## src/rtl/afe_seq_pkg.sv

```systemverilog
// afe_seq_pkg
// Shared types and constants for the AFE readout sequencer.
//   seq_state_t  : sequencer state encoding
//   AXIS_WORDS   : words per aggregator axis
//   FRAME_WORDS  : words per streamed frame (y-axis followed by x-axis)
//   IDX_W/DATA_W : aggregator read-index and data widths
//   WORD_W       : width of the in-frame word counter
//   WDOG_W       : width of the WAIT_FIN watchdog counter
package afe_seq_pkg;

  typedef enum logic [2:0] {
    ST_IDLE,
    ST_CLEAR,
    ST_CONV,
    ST_WAIT_FIN,
    ST_STREAM
  } seq_state_t;

  localparam int AXIS_WORDS  = 128;
  localparam int FRAME_WORDS = 256;
  localparam int IDX_W       = 7;
  localparam int DATA_W      = 16;
  localparam int WORD_W      = 8;
  localparam int WDOG_W      = 20;

endpackage

```

## src/rtl/afe_readout_sequencer_watchdog.sv

```systemverilog
// readout_watchdog
// Loadable down-counter that flags when the sequencer has waited too long
// for the aggregator.
//   clk, reset  : clock, asynchronous active-high reset
//   clear       : zero the counter (highest priority)
//   load        : load load_value
//   load_value  : reload value (number of enabled cycles minus one)
//   enable      : count down while high
//   expire      : high during the enabled cycle in which the count is zero
module readout_watchdog
  import afe_seq_pkg::*;
(
  input  logic              clk,
  input  logic              reset,
  input  logic              clear,
  input  logic              load,
  input  logic [WDOG_W-1:0] load_value,
  input  logic              enable,
  output logic              expire
);

  logic [WDOG_W-1:0] count_reg;

  always_ff @(posedge clk or posedge reset) begin
    if (reset) begin
      count_reg <= '0;
    end else if (clear) begin
      count_reg <= '0;
    end else if (load) begin
      count_reg <= load_value;
    end else if (enable && (count_reg != '0)) begin
      count_reg <= count_reg - 1'b1;
    end
  end

  // Counter stops at zero; expire is a pulse for as long as the owner keeps
  // enable high, which the sequencer drops by leaving WAIT_FIN.
  assign expire = enable && (count_reg == '0);

endmodule

```

## src/rtl/afe_readout_sequencer.sv

```systemverilog
// afe_readout_sequencer
// Frame-level controller for data_aggregator: clears the aggregator, pulses
// the AFE conversion trigger, waits for the aggregator to finish, then streams
// y[0..127] followed by x[0..127] over a valid/ready interface.
// Ports:
//   clk, reset                : clock, asynchronous active-high reset
//   start, abort              : frame request (IDLE only), return-to-IDLE
//   busy                      : high outside IDLE
//   agg_clear, afe_conv       : aggregator synchronous reset, AFE trigger
//   agg_finished              : aggregator finished flag
//   read_index_yaxis/xaxis    : aggregator read indices
//   agg_data_yaxis/xaxis      : aggregator read data
//   m_data, m_valid, m_ready, m_last : output stream
//   frame_count               : completed frames, wrapping
//   timeout_err               : sticky watchdog flag
// Compile-time option: define READOUT_TIMEOUT_EN to build the WAIT_FIN
// watchdog (TIMEOUT_CYCLES); otherwise WAIT_FIN waits forever and
// timeout_err is tied low.
module afe_readout_sequencer
  import afe_seq_pkg::*;
#(
  parameter int unsigned CONV_PULSE_CYCLES = 4,
  parameter int unsigned TIMEOUT_CYCLES    = 65535
) (
  input  logic              clk,
  input  logic              reset,
  input  logic              start,
  input  logic              abort,
  output logic              busy,
  output logic              agg_clear,
  output logic              afe_conv,
  input  logic              agg_finished,
  output logic [IDX_W-1:0]  read_index_yaxis,
  output logic [IDX_W-1:0]  read_index_xaxis,
  input  logic [DATA_W-1:0] agg_data_yaxis,
  input  logic [DATA_W-1:0] agg_data_xaxis,
  output logic [DATA_W-1:0] m_data,
  output logic              m_valid,
  input  logic              m_ready,
  output logic              m_last,
  output logic [15:0]       frame_count,
  output logic              timeout_err
);

  localparam logic [WORD_W-1:0] LAST_WORD = WORD_W'(FRAME_WORDS - 1);
  localparam logic [7:0]        CONV_LOAD = 8'(CONV_PULSE_CYCLES - 1);

  seq_state_t        state_reg;
  logic [WORD_W-1:0] word_reg;
  logic [7:0]        conv_cnt_reg;
  logic              busy_reg;
  logic              agg_clear_reg;
  logic              afe_conv_reg;
  logic              m_valid_reg;
  logic              m_last_reg;
  logic [15:0]       frame_count_reg;
  logic              in_stream;

`ifdef READOUT_TIMEOUT_EN
  logic wd_expire;
  logic timeout_err_reg;

  // Reloaded on every CONV cycle so the count is fresh on entry to WAIT_FIN.
  readout_watchdog u_watchdog (
    .clk        (clk),
    .reset      (reset),
    .clear      (abort),
    .load       (state_reg == ST_CONV),
    .load_value (WDOG_W'(TIMEOUT_CYCLES - 1)),
    .enable     (state_reg == ST_WAIT_FIN),
    .expire     (wd_expire)
  );

  always_ff @(posedge clk or posedge reset) begin
    if (reset) begin
      timeout_err_reg <= 1'b0;
    end else if (!abort) begin
      if ((state_reg == ST_IDLE) && start) begin
        timeout_err_reg <= 1'b0;
      end else if ((state_reg == ST_WAIT_FIN) && !agg_finished && wd_expire) begin
        timeout_err_reg <= 1'b1;
      end
    end
  end

  assign timeout_err = timeout_err_reg;
`else
  logic [WDOG_W-1:0] unused_timeout_cycles;
  assign unused_timeout_cycles = WDOG_W'(TIMEOUT_CYCLES);
  assign timeout_err = 1'b0;
`endif

  always_ff @(posedge clk or posedge reset) begin
    if (reset) begin
      state_reg       <= ST_IDLE;
      word_reg        <= '0;
      conv_cnt_reg    <= '0;
      busy_reg        <= 1'b0;
      agg_clear_reg   <= 1'b0;
      afe_conv_reg    <= 1'b0;
      m_valid_reg     <= 1'b0;
      m_last_reg      <= 1'b0;
      frame_count_reg <= '0;
    end else if (abort) begin
      // Truncates any frame in flight; frame_count only counts complete frames.
      state_reg     <= ST_IDLE;
      word_reg      <= '0;
      busy_reg      <= 1'b0;
      agg_clear_reg <= 1'b0;
      afe_conv_reg  <= 1'b0;
      m_valid_reg   <= 1'b0;
      m_last_reg    <= 1'b0;
    end else begin
      case (state_reg)
        ST_IDLE: begin
          if (start) begin
            state_reg     <= ST_CLEAR;
            busy_reg      <= 1'b1;
            agg_clear_reg <= 1'b1;
          end
        end
        ST_CLEAR: begin
          state_reg     <= ST_CONV;
          agg_clear_reg <= 1'b0;
          afe_conv_reg  <= 1'b1;
          conv_cnt_reg  <= CONV_LOAD;
        end
        ST_CONV: begin
          if (conv_cnt_reg == '0) begin
            state_reg    <= ST_WAIT_FIN;
            afe_conv_reg <= 1'b0;
          end else begin
            conv_cnt_reg <= conv_cnt_reg - 1'b1;
          end
        end
        ST_WAIT_FIN: begin
          // finished is only trusted here: the aggregator was cleared first.
          if (agg_finished) begin
            state_reg   <= ST_STREAM;
            word_reg    <= '0;
            m_valid_reg <= 1'b1;
            m_last_reg  <= 1'b0;
          end
`ifdef READOUT_TIMEOUT_EN
          else if (wd_expire) begin
            state_reg <= ST_IDLE;
            busy_reg  <= 1'b0;
          end
`endif
        end
        ST_STREAM: begin
          if (m_ready) begin
            if (word_reg == LAST_WORD) begin
              state_reg       <= ST_IDLE;
              word_reg        <= '0;
              busy_reg        <= 1'b0;
              m_valid_reg     <= 1'b0;
              m_last_reg      <= 1'b0;
              frame_count_reg <= frame_count_reg + 1'b1;
            end else begin
              word_reg   <= word_reg + 1'b1;
              // m_last is registered, so raise it as the counter steps onto 255.
              m_last_reg <= (word_reg == (LAST_WORD - 1'b1));
            end
          end
        end
        default: begin
          state_reg <= ST_IDLE;
        end
      endcase
    end
  end

  assign in_stream = (state_reg == ST_STREAM);

  assign read_index_yaxis = in_stream ? word_reg[IDX_W-1:0] : '0;
  assign read_index_xaxis = in_stream ? word_reg[IDX_W-1:0] : '0;

  // Word counter MSB picks the axis: 0..127 y-axis, 128..255 x-axis.
  genvar gi;
  generate
    for (gi = 0; gi < DATA_W; gi++) begin : g_data_mux
      assign m_data[gi] = in_stream &
                          (word_reg[IDX_W] ? agg_data_xaxis[gi] : agg_data_yaxis[gi]);
    end
  endgenerate

  assign busy        = busy_reg;
  assign agg_clear   = agg_clear_reg;
  assign afe_conv    = afe_conv_reg;
  assign m_valid     = m_valid_reg;
  assign m_last      = m_last_reg;
  assign frame_count = frame_count_reg;

endmodule

```

## config.mk

```make
export PLATFORM = asap7
export DESIGN_NAME = afe_readout_sequencer
export DESIGN_NICKNAME = d
export VERILOG_FILES = /design/src/rtl/afe_seq_pkg.sv /design/src/rtl/afe_readout_sequencer_watchdog.sv /design/src/rtl/afe_readout_sequencer.sv
export SDC_FILE = /design/constraint.sdc
export NUM_CORES = 1
export LEC_CHECK = 0
export BUFFER_PORTS_ARGS = -buffer_cell BUFx2_ASAP7_75t_R
export CAP_MARGIN = 10
export CORE_ASPECT_RATIO = 0.7
export CORE_MARGIN = 2
export CORE_UTILIZATION = 53
export CORNER = TC
export DETAILED_ROUTE_END_ITERATION = 10
export GPL_TIMING_DRIVEN = 0
export PLACE_DENSITY = 0.82
export REMOVE_ABC_BUFFERS = 1
export SLEW_MARGIN = 20
export SYNTH_ARGS = -nofsm -noshare
export SYNTH_HDL_FRONTEND = slang
export SYNTH_SLANG_ARGS = --single-unit
```

## constraint.sdc

```tcl
# times in ps, capacitances in fF
create_clock -name clk -period 331 [get_ports clk]
set_input_delay 66.2 -clock clk [delete_from_list [all_inputs] [get_ports clk]]
set_output_delay 66.2 -clock clk [all_outputs]
set_load 5 [all_outputs]
```

==> flow_summary_export.csv, run 1 <==
group,metric,value,unit
route,dr.first_iter.drc_count,72,
global_route,grt_pass1_vias,2675,
route,route.detailed.drc,0,
placed_design,io_buffers,88,
logic_synthesis,synth_area_leader_cell,"DFFASRHQNx1",
floorplanning,core_area,67.4,um^2
placed_design,routabilityCongestion,0.550,
power_and_ir_drop,p_per_area,6850,nW/um^2
sta,period_needed,324,ps
finish,largest_reg_flops,16,
flow_run,drv_cap,0,
clock_network,postCtsHoldBufs,0,
logic_synthesis,seq_area_frac_synth,0.404,
sta,clock.fmax,3090,MHz
global_route,track_usage,0.0669,
logic_synthesis,synthFlopType,"DFFASRHQNx1",
clock_network,clkTransAtPathRegs,39,ps
sta,finalSetupTns,0,ps
logic_synthesis,synth.distinct_cells,35,
sta,rsz0062_at_grt,"no",
floorplanning,chipHeight,11.0,um
logic_synthesis,ys_top_cells_by_area,"DFFASRHQNx1 40%, AND2x2 9.3%, AO21x1 7.5%",
sta,drv_slew,0,
route,totalWireLength,891,um
clock_network,clk_latency,54,ps
sta,finalHoldViolCount,0,
worst_setup_path,path_class,"reg2reg",
finish,final_cells,470,
logic_synthesis,ys_ff_latch,40,
floorplanning,boundaryPins,90,
logic_synthesis,post_synth_instance_area,37.6,um^2
clock_network,cts_tree,"done",
clock_network,numCtsBuffers,5,
worst_setup_path,ff2ff_path_depth,5,
finish,diodes,0,
clock_network,clock_sinks,40,
logic_synthesis,syn_inst,288,
logic_synthesis,synth_top_area_frac,0.404,
sta,skew,5.84,ps
placed_design,hpwl,715,um
worst_setup_path,required,371,ps
global_route,grt_pass1_wl,1350,um
worst_setup_path,cp.arrival,364,ps
worst_setup_path,worst-path-max-fanout,7,
route,avgRoutedWirePerCell,1.90,um
route,ant_nets,0,
finish,final_cell_mix,"94 x BUFx2, 40 x AND2x2, 40 x DFFASRHQNx1, 40 x TIEHIx1, 39 x INVx1",
worst_hold_path,hold_class,"in2async",
power_and_ir_drop,power,330,uW
clock_network,cts_root_buffer,"BUFx2",
floorplanning,initial_core_util,0.557,
logic_synthesis,yosysWarnings,1,
route,num_vias,3049,
route,vias_per_cell,6.49,
sta,min_period_over_period,0.978,
floorplanning,rows,25,
finish,drive_gt1_frac,0.438,
global_route,grt_remaining_overflow,0,
clock_network,cts_buffer_depth,2,
floorplanning,dieArea,155,um^2
sta,setup_viol_count_final,0,
finish,final_common_cell,"BUFx2",
power_and_ir_drop,leakage,38.8,nW
sta,maxSlewHeadroom,0.624,
worst_setup_path,end_kind,"flip-flop",
global_route,grt_start_max_net_pins,24,
run_status,status,"finished clean",
route,first_pass_iters,4,
logic_synthesis,avgSynthCellArea,0.130,um^2
sta,tightest_slew,120,ps
placed_design,place_inst,447,
worst_setup_path,cp-start-kind,"flip-flop",
power_and_ir_drop,ir_drop,3.05,mV
logic_synthesis,synth-async-reset-ratio,1.00,
clock_network,htreeDepth,2,
finish,area_growth,28.1,%
finish,fin_nets,457,
floorplanning,die_x,14.1,um
[synth_stat cells (2+ instances only)]
| library cell | n |
|---|---|
| AND2x2 | 40 |
| AND3x1 | 10 |
| AND4x1 | 5 |
| AO21x1 | 32 |
| AO221x1 | 3 |
| AOI211x1 | 3 |
| AOI21x1 | 4 |
| BUFx2 | 16 |
| BUFx3 | 2 |
| DFFASRHQNx1 | 40 |
| INVx1 | 42 |
| NAND2x1 | 3 |
| NOR2x1 | 11 |
| OA211x2 | 3 |
| OA21x2 | 7 |
| OAI21x1 | 9 |
| OR2x2 | 4 |
| OR3x1 | 18 |
| OR4x1 | 5 |
| OR5x1 | 5 |
| XNOR2x1 | 5 |
| XNOR2x2 | 8 |
[per-stage QoR]
step	worst slack (ps)	cell area [um^2]	utilization	hold WS (ps)
floorplan	-11.1	37.8	-	55.1
global placement	-43.2	45.7	0.677	57.8
detailed placement	-51.9	45.9	0.681	58.1
CTS	2.48	47.3	0.702	21.7
global route	1.87	48.1	0.714	19.9
finish	7.21	48.1	0.714	20.5
[final cells by class]
type / instances / area (um^2)
well taps: 50 / 1.46
multi-input cells: 184 / 19.1
fillers: 372 / 19.3
inverters: 43 / 1.94
flip-flops and latches: 40 / 15.2
repair buffers: 104 / 7.99
clock inverters: 1 / 0.0875
tie cells: 41 / 1.79
clock buffers: 7 / 0.612
[path summary, 6_finish.rpt]
path                                   from               to  slack, ps
max in group asynchronous             reset      word_reg[6]        241
worst min-delay path                  reset  conv_cnt_reg[1]         21
min in group clk                    m_ready      word_reg[3]         34
worst max-delay path            word_reg[2]  frame_count[13]          7
worst max register to register  word_reg[2]  frame_count[13]          7
worst min register to register       m_last           m_last         56
[metal layers]
| metal | part of all wire | global-route usage | vias up | wire length, um |
|---|---|---|---|---|
| M1 | - | - | 1168 | - |
| M2 | 0.39 | 0.157 | 1596 | 345 |
| M3 | 0.44 | 0.121 | 232 | 389 |
| M4 | 0.12 | 0.0260 | 53 | 108 |
| M5 | 0.054 | 0.0240 | 0 | 48 |
| M6 | 0 | 0 | 0 | 0 |
| M7 | 0 | 0 | - | 0 |
[cell families (layout without fill, tap and decap cells)]
| family | after synthesis | in the layout | synth area share |
|---|---|---|---|
| AO/OA/AOI/OAI | 66 | 66 | 0.189 |
| XOR/XNOR | 13 | 13 | 0.0574 |
| AND/OR/NAND/NOR | 105 | 105 | 0.258 |
| buffers and inverters | 62 | 155 | 0.0900 |
| other | 2 | 41 | 0.00233 |
| flip-flops | 40 | 40 | 0.404 |
[what timing repair did]
item / 4_1_cts / 5_1_grt
pin swaps: 0 / 3
resized for setup: 4 / 2
setup endpoints to repair: 49 / 16
setup buffers: 6 / 9
[worst max-delay path: stages, from the launching register on]
cell and delay [ps]:
DFFASRHQNx1 87, OR4x2 64, OR2x6 35, OR5x1 53, OR5x1 55, AOI21x1 14
[power by group]
group	internal (mW)	leakage (nW)	switching, mW
combinational	0.0515	31.7	0.0629
clock	0.0299	0.750	0.0482
sequential	0.120	6.40	0.0171
total	0.201	38.8	0.128
(Power assumes the default switching activity.)
==> run 2: changes to the inputs <==
--- a/config.mk
+++ b/config.mk
@@ -12,7 +12,7 @@
 export CORE_UTILIZATION = 53
 export CORNER = TC
 export DETAILED_ROUTE_END_ITERATION = 10
-export GPL_TIMING_DRIVEN = 0
+export GPL_TIMING_DRIVEN = 1
 export PLACE_DENSITY = 0.82
 export REMOVE_ABC_BUFFERS = 1
 export SLEW_MARGIN = 20
==> flow_summary_export.csv, run 2 (same netlist as run 1, synthesis figures left out) <==
group,metric,value,unit
run_status,status,"finished clean",
clock_network,cts_buffer_depth,2,
route,dr.first_iter.drc_count,49,
sta,skew,5.12,ps
placed_design,io_buffers,88,
global_route,grt_remaining_overflow,0,
finish,area_growth,29.4,%
route,routedLengthm2,346,um
finish,largest_reg_flops,16,
floorplanning,core_area,67.4,um^2
route,totalWireLength,916,um
worst_setup_path,path_class,"reg2out",
global_route,grt_pass1_vias,2750,
route,wl_m3,396,um
global_route,track_usage,0.0682,
worst_setup_path,reg2reg_slack,21,ps
worst_setup_path,worst-path-max-fanout,18,
worst_setup_path,cp-start-kind,"flip-flop",
floorplanning,die_x,14.1,um
worst_setup_path,cp.arrival,258,ps
route,ant_nets,0,
floorplanning,dieArea,155,um^2
route,route.m4.wl,122,um
sta,min_period_over_period,0.979,
placed_design,place_ws,19.9,ps
finish,diodes,0,
route,avgRoutedWirePerCell,1.93,um
finish,fin_nets,461,
worst_hold_path,hold_class,"in2reg",
clock_network,cts_root_buffer,"BUFx2",
finish,final_common_cell,"BUFx2",
placed_design,routabilityCongestion,0.554,
global_route,grt_start_max_net_pins,41,
sta,finalHoldViolCount,0,
floorplanning,boundaryPins,90,
clock_network,numCtsBuffers,5,
clock_network,htreeDepth,2,
route,num_vias,3118,
clock_network,cts_tree,"done",
floorplanning,rows,25,
power_and_ir_drop,leakage,40.2,nW
finish,drive_gt1_frac,0.439,
power_and_ir_drop,ir_drop,2.65,mV
sta,maxSlewHeadroom,0.617,
floorplanning,chipHeight,11.0,um
clock_network,clock_sinks,40,
sta,tightest_slew,123,ps
route,vias_per_cell,6.58,
worst_setup_path,required,265,ps
sta,fin_ws,6.93,ps
finish,final_cell_mix,"88 x BUFx2, 40 x INVx1, 40 x AND2x2, 40 x DFFASRHQNx1, 40 x TIEHIx1",
route,route.detailed.drc,0,
clock_network,clk_latency,54,ps
placed_design,hpwl,731,um
sta,drv_slew,0,
clock_network,clkTransAtPathRegs,38,ps
flow_run,drv_cap,0,
power_and_ir_drop,p_per_area,6900,nW/um^2
global_route,grt_pass1_wl,1410,um
finish,utilization,0.721,
sta,setup_viol_count_final,0,
sta,period_needed,324,ps
worst_setup_path,end_kind,"output port",
route,first_pass_iters,3,
sta,clock.fmax,3090,MHz
floorplanning,initial_core_util,0.557,
[run 2: layout make-up]
type                    instances  area (um^2)
clock buffers                   7        0.642
tie cells                      41         1.79
flip-flops and latches         40         15.2
clock inverters                 1       0.0729
repair buffers                108         8.46
well taps                      50         1.46
multi-input cells             184         19.1
fillers                       382         18.8
inverters                      43         1.95
[run 2: timing repair]
action / CTS / global route
resized for setup: 5 / 15
setup buffers: 2 / 1
endpoints found under the setup margin: 22 / 30
hold buffers: 0 / 0
cloned: 0 / 1
[run 2: stage by stage]
step,cell area [um^2],hold WS (ps),TNS (ps),instances,power [mW]
2_1_floorplan,37.8,55.1,-14.6,308,0.222
3_3_place_gp,47.1,57.5,0,462,0.252
3_5_place_dp,47.1,59.1,0,462,0.253
4_1_cts,48.1,35.5,0,472,0.332
5_1_grt,48.6,32.4,-3.14,474,0.347
6_report,48.6,35.7,0,474,0.336
[run 2: worst paths after layout]
check | start | to | depth (start not counted)
worst max-delay path | word_reg[7] | m_data[15] | 5
worst min-delay path | m_ready | word_reg[3] | 2
worst max register to register | state_reg[1] | frame_count[12] | 7
worst min register to register | m_last | m_last | 1
max in group asynchronous | reset | conv_cnt_reg[4] | 3
min in group asynchronous | reset | busy | 3
[run 2: worst max-delay path: stages, from the launching register on]
cell and delay (ps):
DFFASRHQNx1 67, BUFx5 38, INVx4 23, AO21x1 23, AND2x2 20, BUFx2 27
[run 2: power breakdown]
part           switching (mW)  internal [mW]
clock network          0.0478         0.0322
logic                  0.0664         0.0541
registers              0.0149          0.120
[run 2: metal layers]
| metal | vias up | track usage | part of all wire |
|---|---|---|---|
| M1 | 1175 | - | - |
| M2 | 1634 | 0.165 | 0.38 |
| M3 | 258 | 0.120 | 0.43 |
| M4 | 51 | 0.0262 | 0.13 |
| M5 | 0 | 0.0235 | 0.056 |
| M6 | 0 | 0 | 0 |
| M7 | - | 0 | 0 |
==> run 3: changes to the inputs <==
--- a/config.mk
+++ b/config.mk
@@ -5,15 +5,14 @@
 export SDC_FILE = /design/constraint.sdc
 export NUM_CORES = 1
 export LEC_CHECK = 0
-export BUFFER_PORTS_ARGS = -buffer_cell BUFx2_ASAP7_75t_R
 export CAP_MARGIN = 10
-export CORE_ASPECT_RATIO = 0.7
 export CORE_MARGIN = 2
-export CORE_UTILIZATION = 53
+export CORE_UTILIZATION = 60
 export CORNER = TC
 export DETAILED_ROUTE_END_ITERATION = 10
+export DONT_BUFFER_PORTS = 1
 export GPL_TIMING_DRIVEN = 1
-export PLACE_DENSITY = 0.82
+export PLACE_DENSITY = 0.78
 export REMOVE_ABC_BUFFERS = 1
 export SLEW_MARGIN = 20
 export SYNTH_ARGS = -nofsm -noshare
==> flow_summary_export.csv, run 3 (same netlist as run 1, synthesis figures left out) <==
group,metric,value,unit
sta,clock.fmax,3050,MHz
global_route,grt_remaining_overflow,0,
clock_network,cts_buffer_depth,2,
power_and_ir_drop,netSwitchingFraction,0.414,
global_route,use_m2,0.133,
sta,setup_viol_count_final,0,
floorplanning,chipHeight,11.9,um
placed_design,hpwl,645,um
worst_setup_path,required,265,ps
worst_setup_path,end_kind,"output port",
global_route,track_usage,0.0659,
route,route.detailed.drc,0,
worst_setup_path,r2r-start,"state_reg[1]",
floorplanning,core_area,59.2,um^2
floorplanning,die_x,11.9,um
finish,final_area,41.6,um^2
route,ant_nets,0,
global_route,grt_pass1_wl,1200,um
finish,ff_latch_area,15.2,um^2
finish,area_growth,10.8,%
worst_hold_path,hp-start,"m_ready",
sta,finalHoldViolCount,0,
global_route,use_m4,0.0273,
power_and_ir_drop,ir_drop,2.50,mV
power_and_ir_drop,power_frac_clock,0.237,
route,num_vias,2681,
clock_network,clk_latency,57,ps
floorplanning,boundaryPins,90,
flow_run,drv_cap,0,
power_and_ir_drop,p_switching,128,uW
placed_design,postPlaceCellArea,40.6,um^2
finish,final_cells,389,
power_and_ir_drop,p_per_area,7430,nW/um^2
power_and_ir_drop,leakage,29.9,nW
finish,multi_input_area,19.0,um^2
power_and_ir_drop,power_frac_comb,0.328,
floorplanning,initial_core_util,0.635,
worst_setup_path,path_cells,"BUFx3 > INVx2 > OR3x1 > NOR2x1",
clock_network,clock_sinks,40,
sta,rsz0062_at_grt,"yes",
global_route,grt.m3_usage,0.127,
worst_setup_path,startpoint,"state_reg[1]",
power_and_ir_drop,p_int,181,uW
worst_setup_path,worst-path-max-fanout,6,
sta,finalSetupTns,0,ps
sta,skew,6.41,ps
finish,diodes,0,
power_and_ir_drop,power,309,uW
worst_setup_path,path_class,"reg2out",
run_status,status,"finished clean",
sta,drv_slew,0,
sta,tightest_slew,122,ps
clock_network,cts_tree,"done",
sta,min_period_over_period,0.991,
clock_network,htreeDepth,2,
finish,final_common_cell,"INVx1",
worst_setup_path,cpMaxStageDelayCell,"DFFASRHQNx1",
finish,fillers,326,
floorplanning,rows,28,
sta,maxSlewHeadroom,0.617,
clock_network,clkTransAtPathRegs,43,ps
power_and_ir_drop,seqPwrFrac,0.435,
placed_design,io_buffers,0,
route,first_pass_iters,4,
sta,hold_ws,8.03,ps
global_route,grt_start_max_net_pins,41,
clock_network,cts_root_buffer,"BUFx2",
finish,final_cell_mix,"41 x INVx1, 40 x AND2x2, 40 x DFFASRHQNx1, 40 x TIEHIx1, 32 x AO21x1",
route,dr.first_iter.drc_count,121,
route,totalWireLength,787,um
worst_setup_path,cp.arrival,262,ps
global_route,grt-busiest-layer,"M2",
global_route,grt_pass1_vias,2437,
finish,largest_reg_flops,16,
worst_setup_path,cp-start-kind,"flip-flop",
clock_network,numCtsBuffers,5,
placed_design,routabilityCongestion,0.563,
worst_setup_path,cp_slowest_stage_delay,68,ps
finish,fin_nets,370,
route,avgRoutedWirePerCell,2.02,um
worst_hold_path,hold_class,"in2reg",
floorplanning,dieArea,142,um^2
sta,period_needed,328,ps
finish,drive_gt1_frac,0.279,
route,vias_per_cell,6.89,
placed_design,place_inst,378,
run 3: metal layers:
| metal | wire length (um) | up-vias | part of all wire |
|---|---|---|---|
| M7 | 0 | - | 0 |
| M6 | 0 | 0 | 0 |
| M5 | 90 | 2 | 0.11 |
| M4 | 90 | 69 | 0.11 |
| M3 | 351 | 214 | 0.45 |
| M2 | 255 | 1404 | 0.32 |
| M1 | - | 992 | - |
run 3: path summary, 6_finish.rpt:
kind | to | slack, ps | cells after the start
worst max-delay path | read_index_yaxis[2] | 3 | 4
worst min-delay path | word_reg[3] | 8 | 1
worst max register to register | frame_count[13] | 15 | 6
worst min register to register | m_last | 55 | 1
max in group asynchronous | agg_clear | 268 | 2
min in group asynchronous | frame_count[8] | 25 | 2
run 3: timing repair:
item,CTS,global route
hold endpoints to repair,1,0
endpoints found under the setup margin,16,24
setup buffers,2,0
resized for setup,3,1
hold buffers,1,0
run 3: stage by stage:
stage	setup WS, ps	util
after floorplan	-11.1	-
after global placement	30.6	0.687
after detailed placement	27.9	0.687
after CTS	1.66	0.703
after global routing	-9.15	0.703
final	2.98	0.703
run 3: worst max-delay path, delay by kind of cell, from the launching register on:
kind                   cells  cell delay (ps)
buffers and inverters      2               33
and+or+nand+nor            2              102
DFF                        1               68
run 3: power groups by stage:
| stage | sequential [mW] | combinational, mW | clock [mW] |
|---|---|---|---|
| 2_1_floorplan | 0.141 | 0.0807 | 0 |
| 3_3_place_gp | 0.138 | 0.0980 | 0 |
| 3_5_place_dp | 0.139 | 0.0990 | 0 |
| 4_1_cts | 0.134 | 0.101 | 0.0738 |
| 5_1_grt | 0.136 | 0.106 | 0.0778 |
| 6_report | 0.135 | 0.101 | 0.0734 |
run 3: final cells by class:
class / instances / area share
tie cells: 41 / 0.0431
flip-flops and latches: 40 / 0.364
repair buffers: 17 / 0.0368
clock buffers: 5 / 0.00876
clock inverters: 3 / 0.00665
multi-input cells: 184 / 0.455
well taps: 56 / 0.0392
inverters: 43 / 0.0459
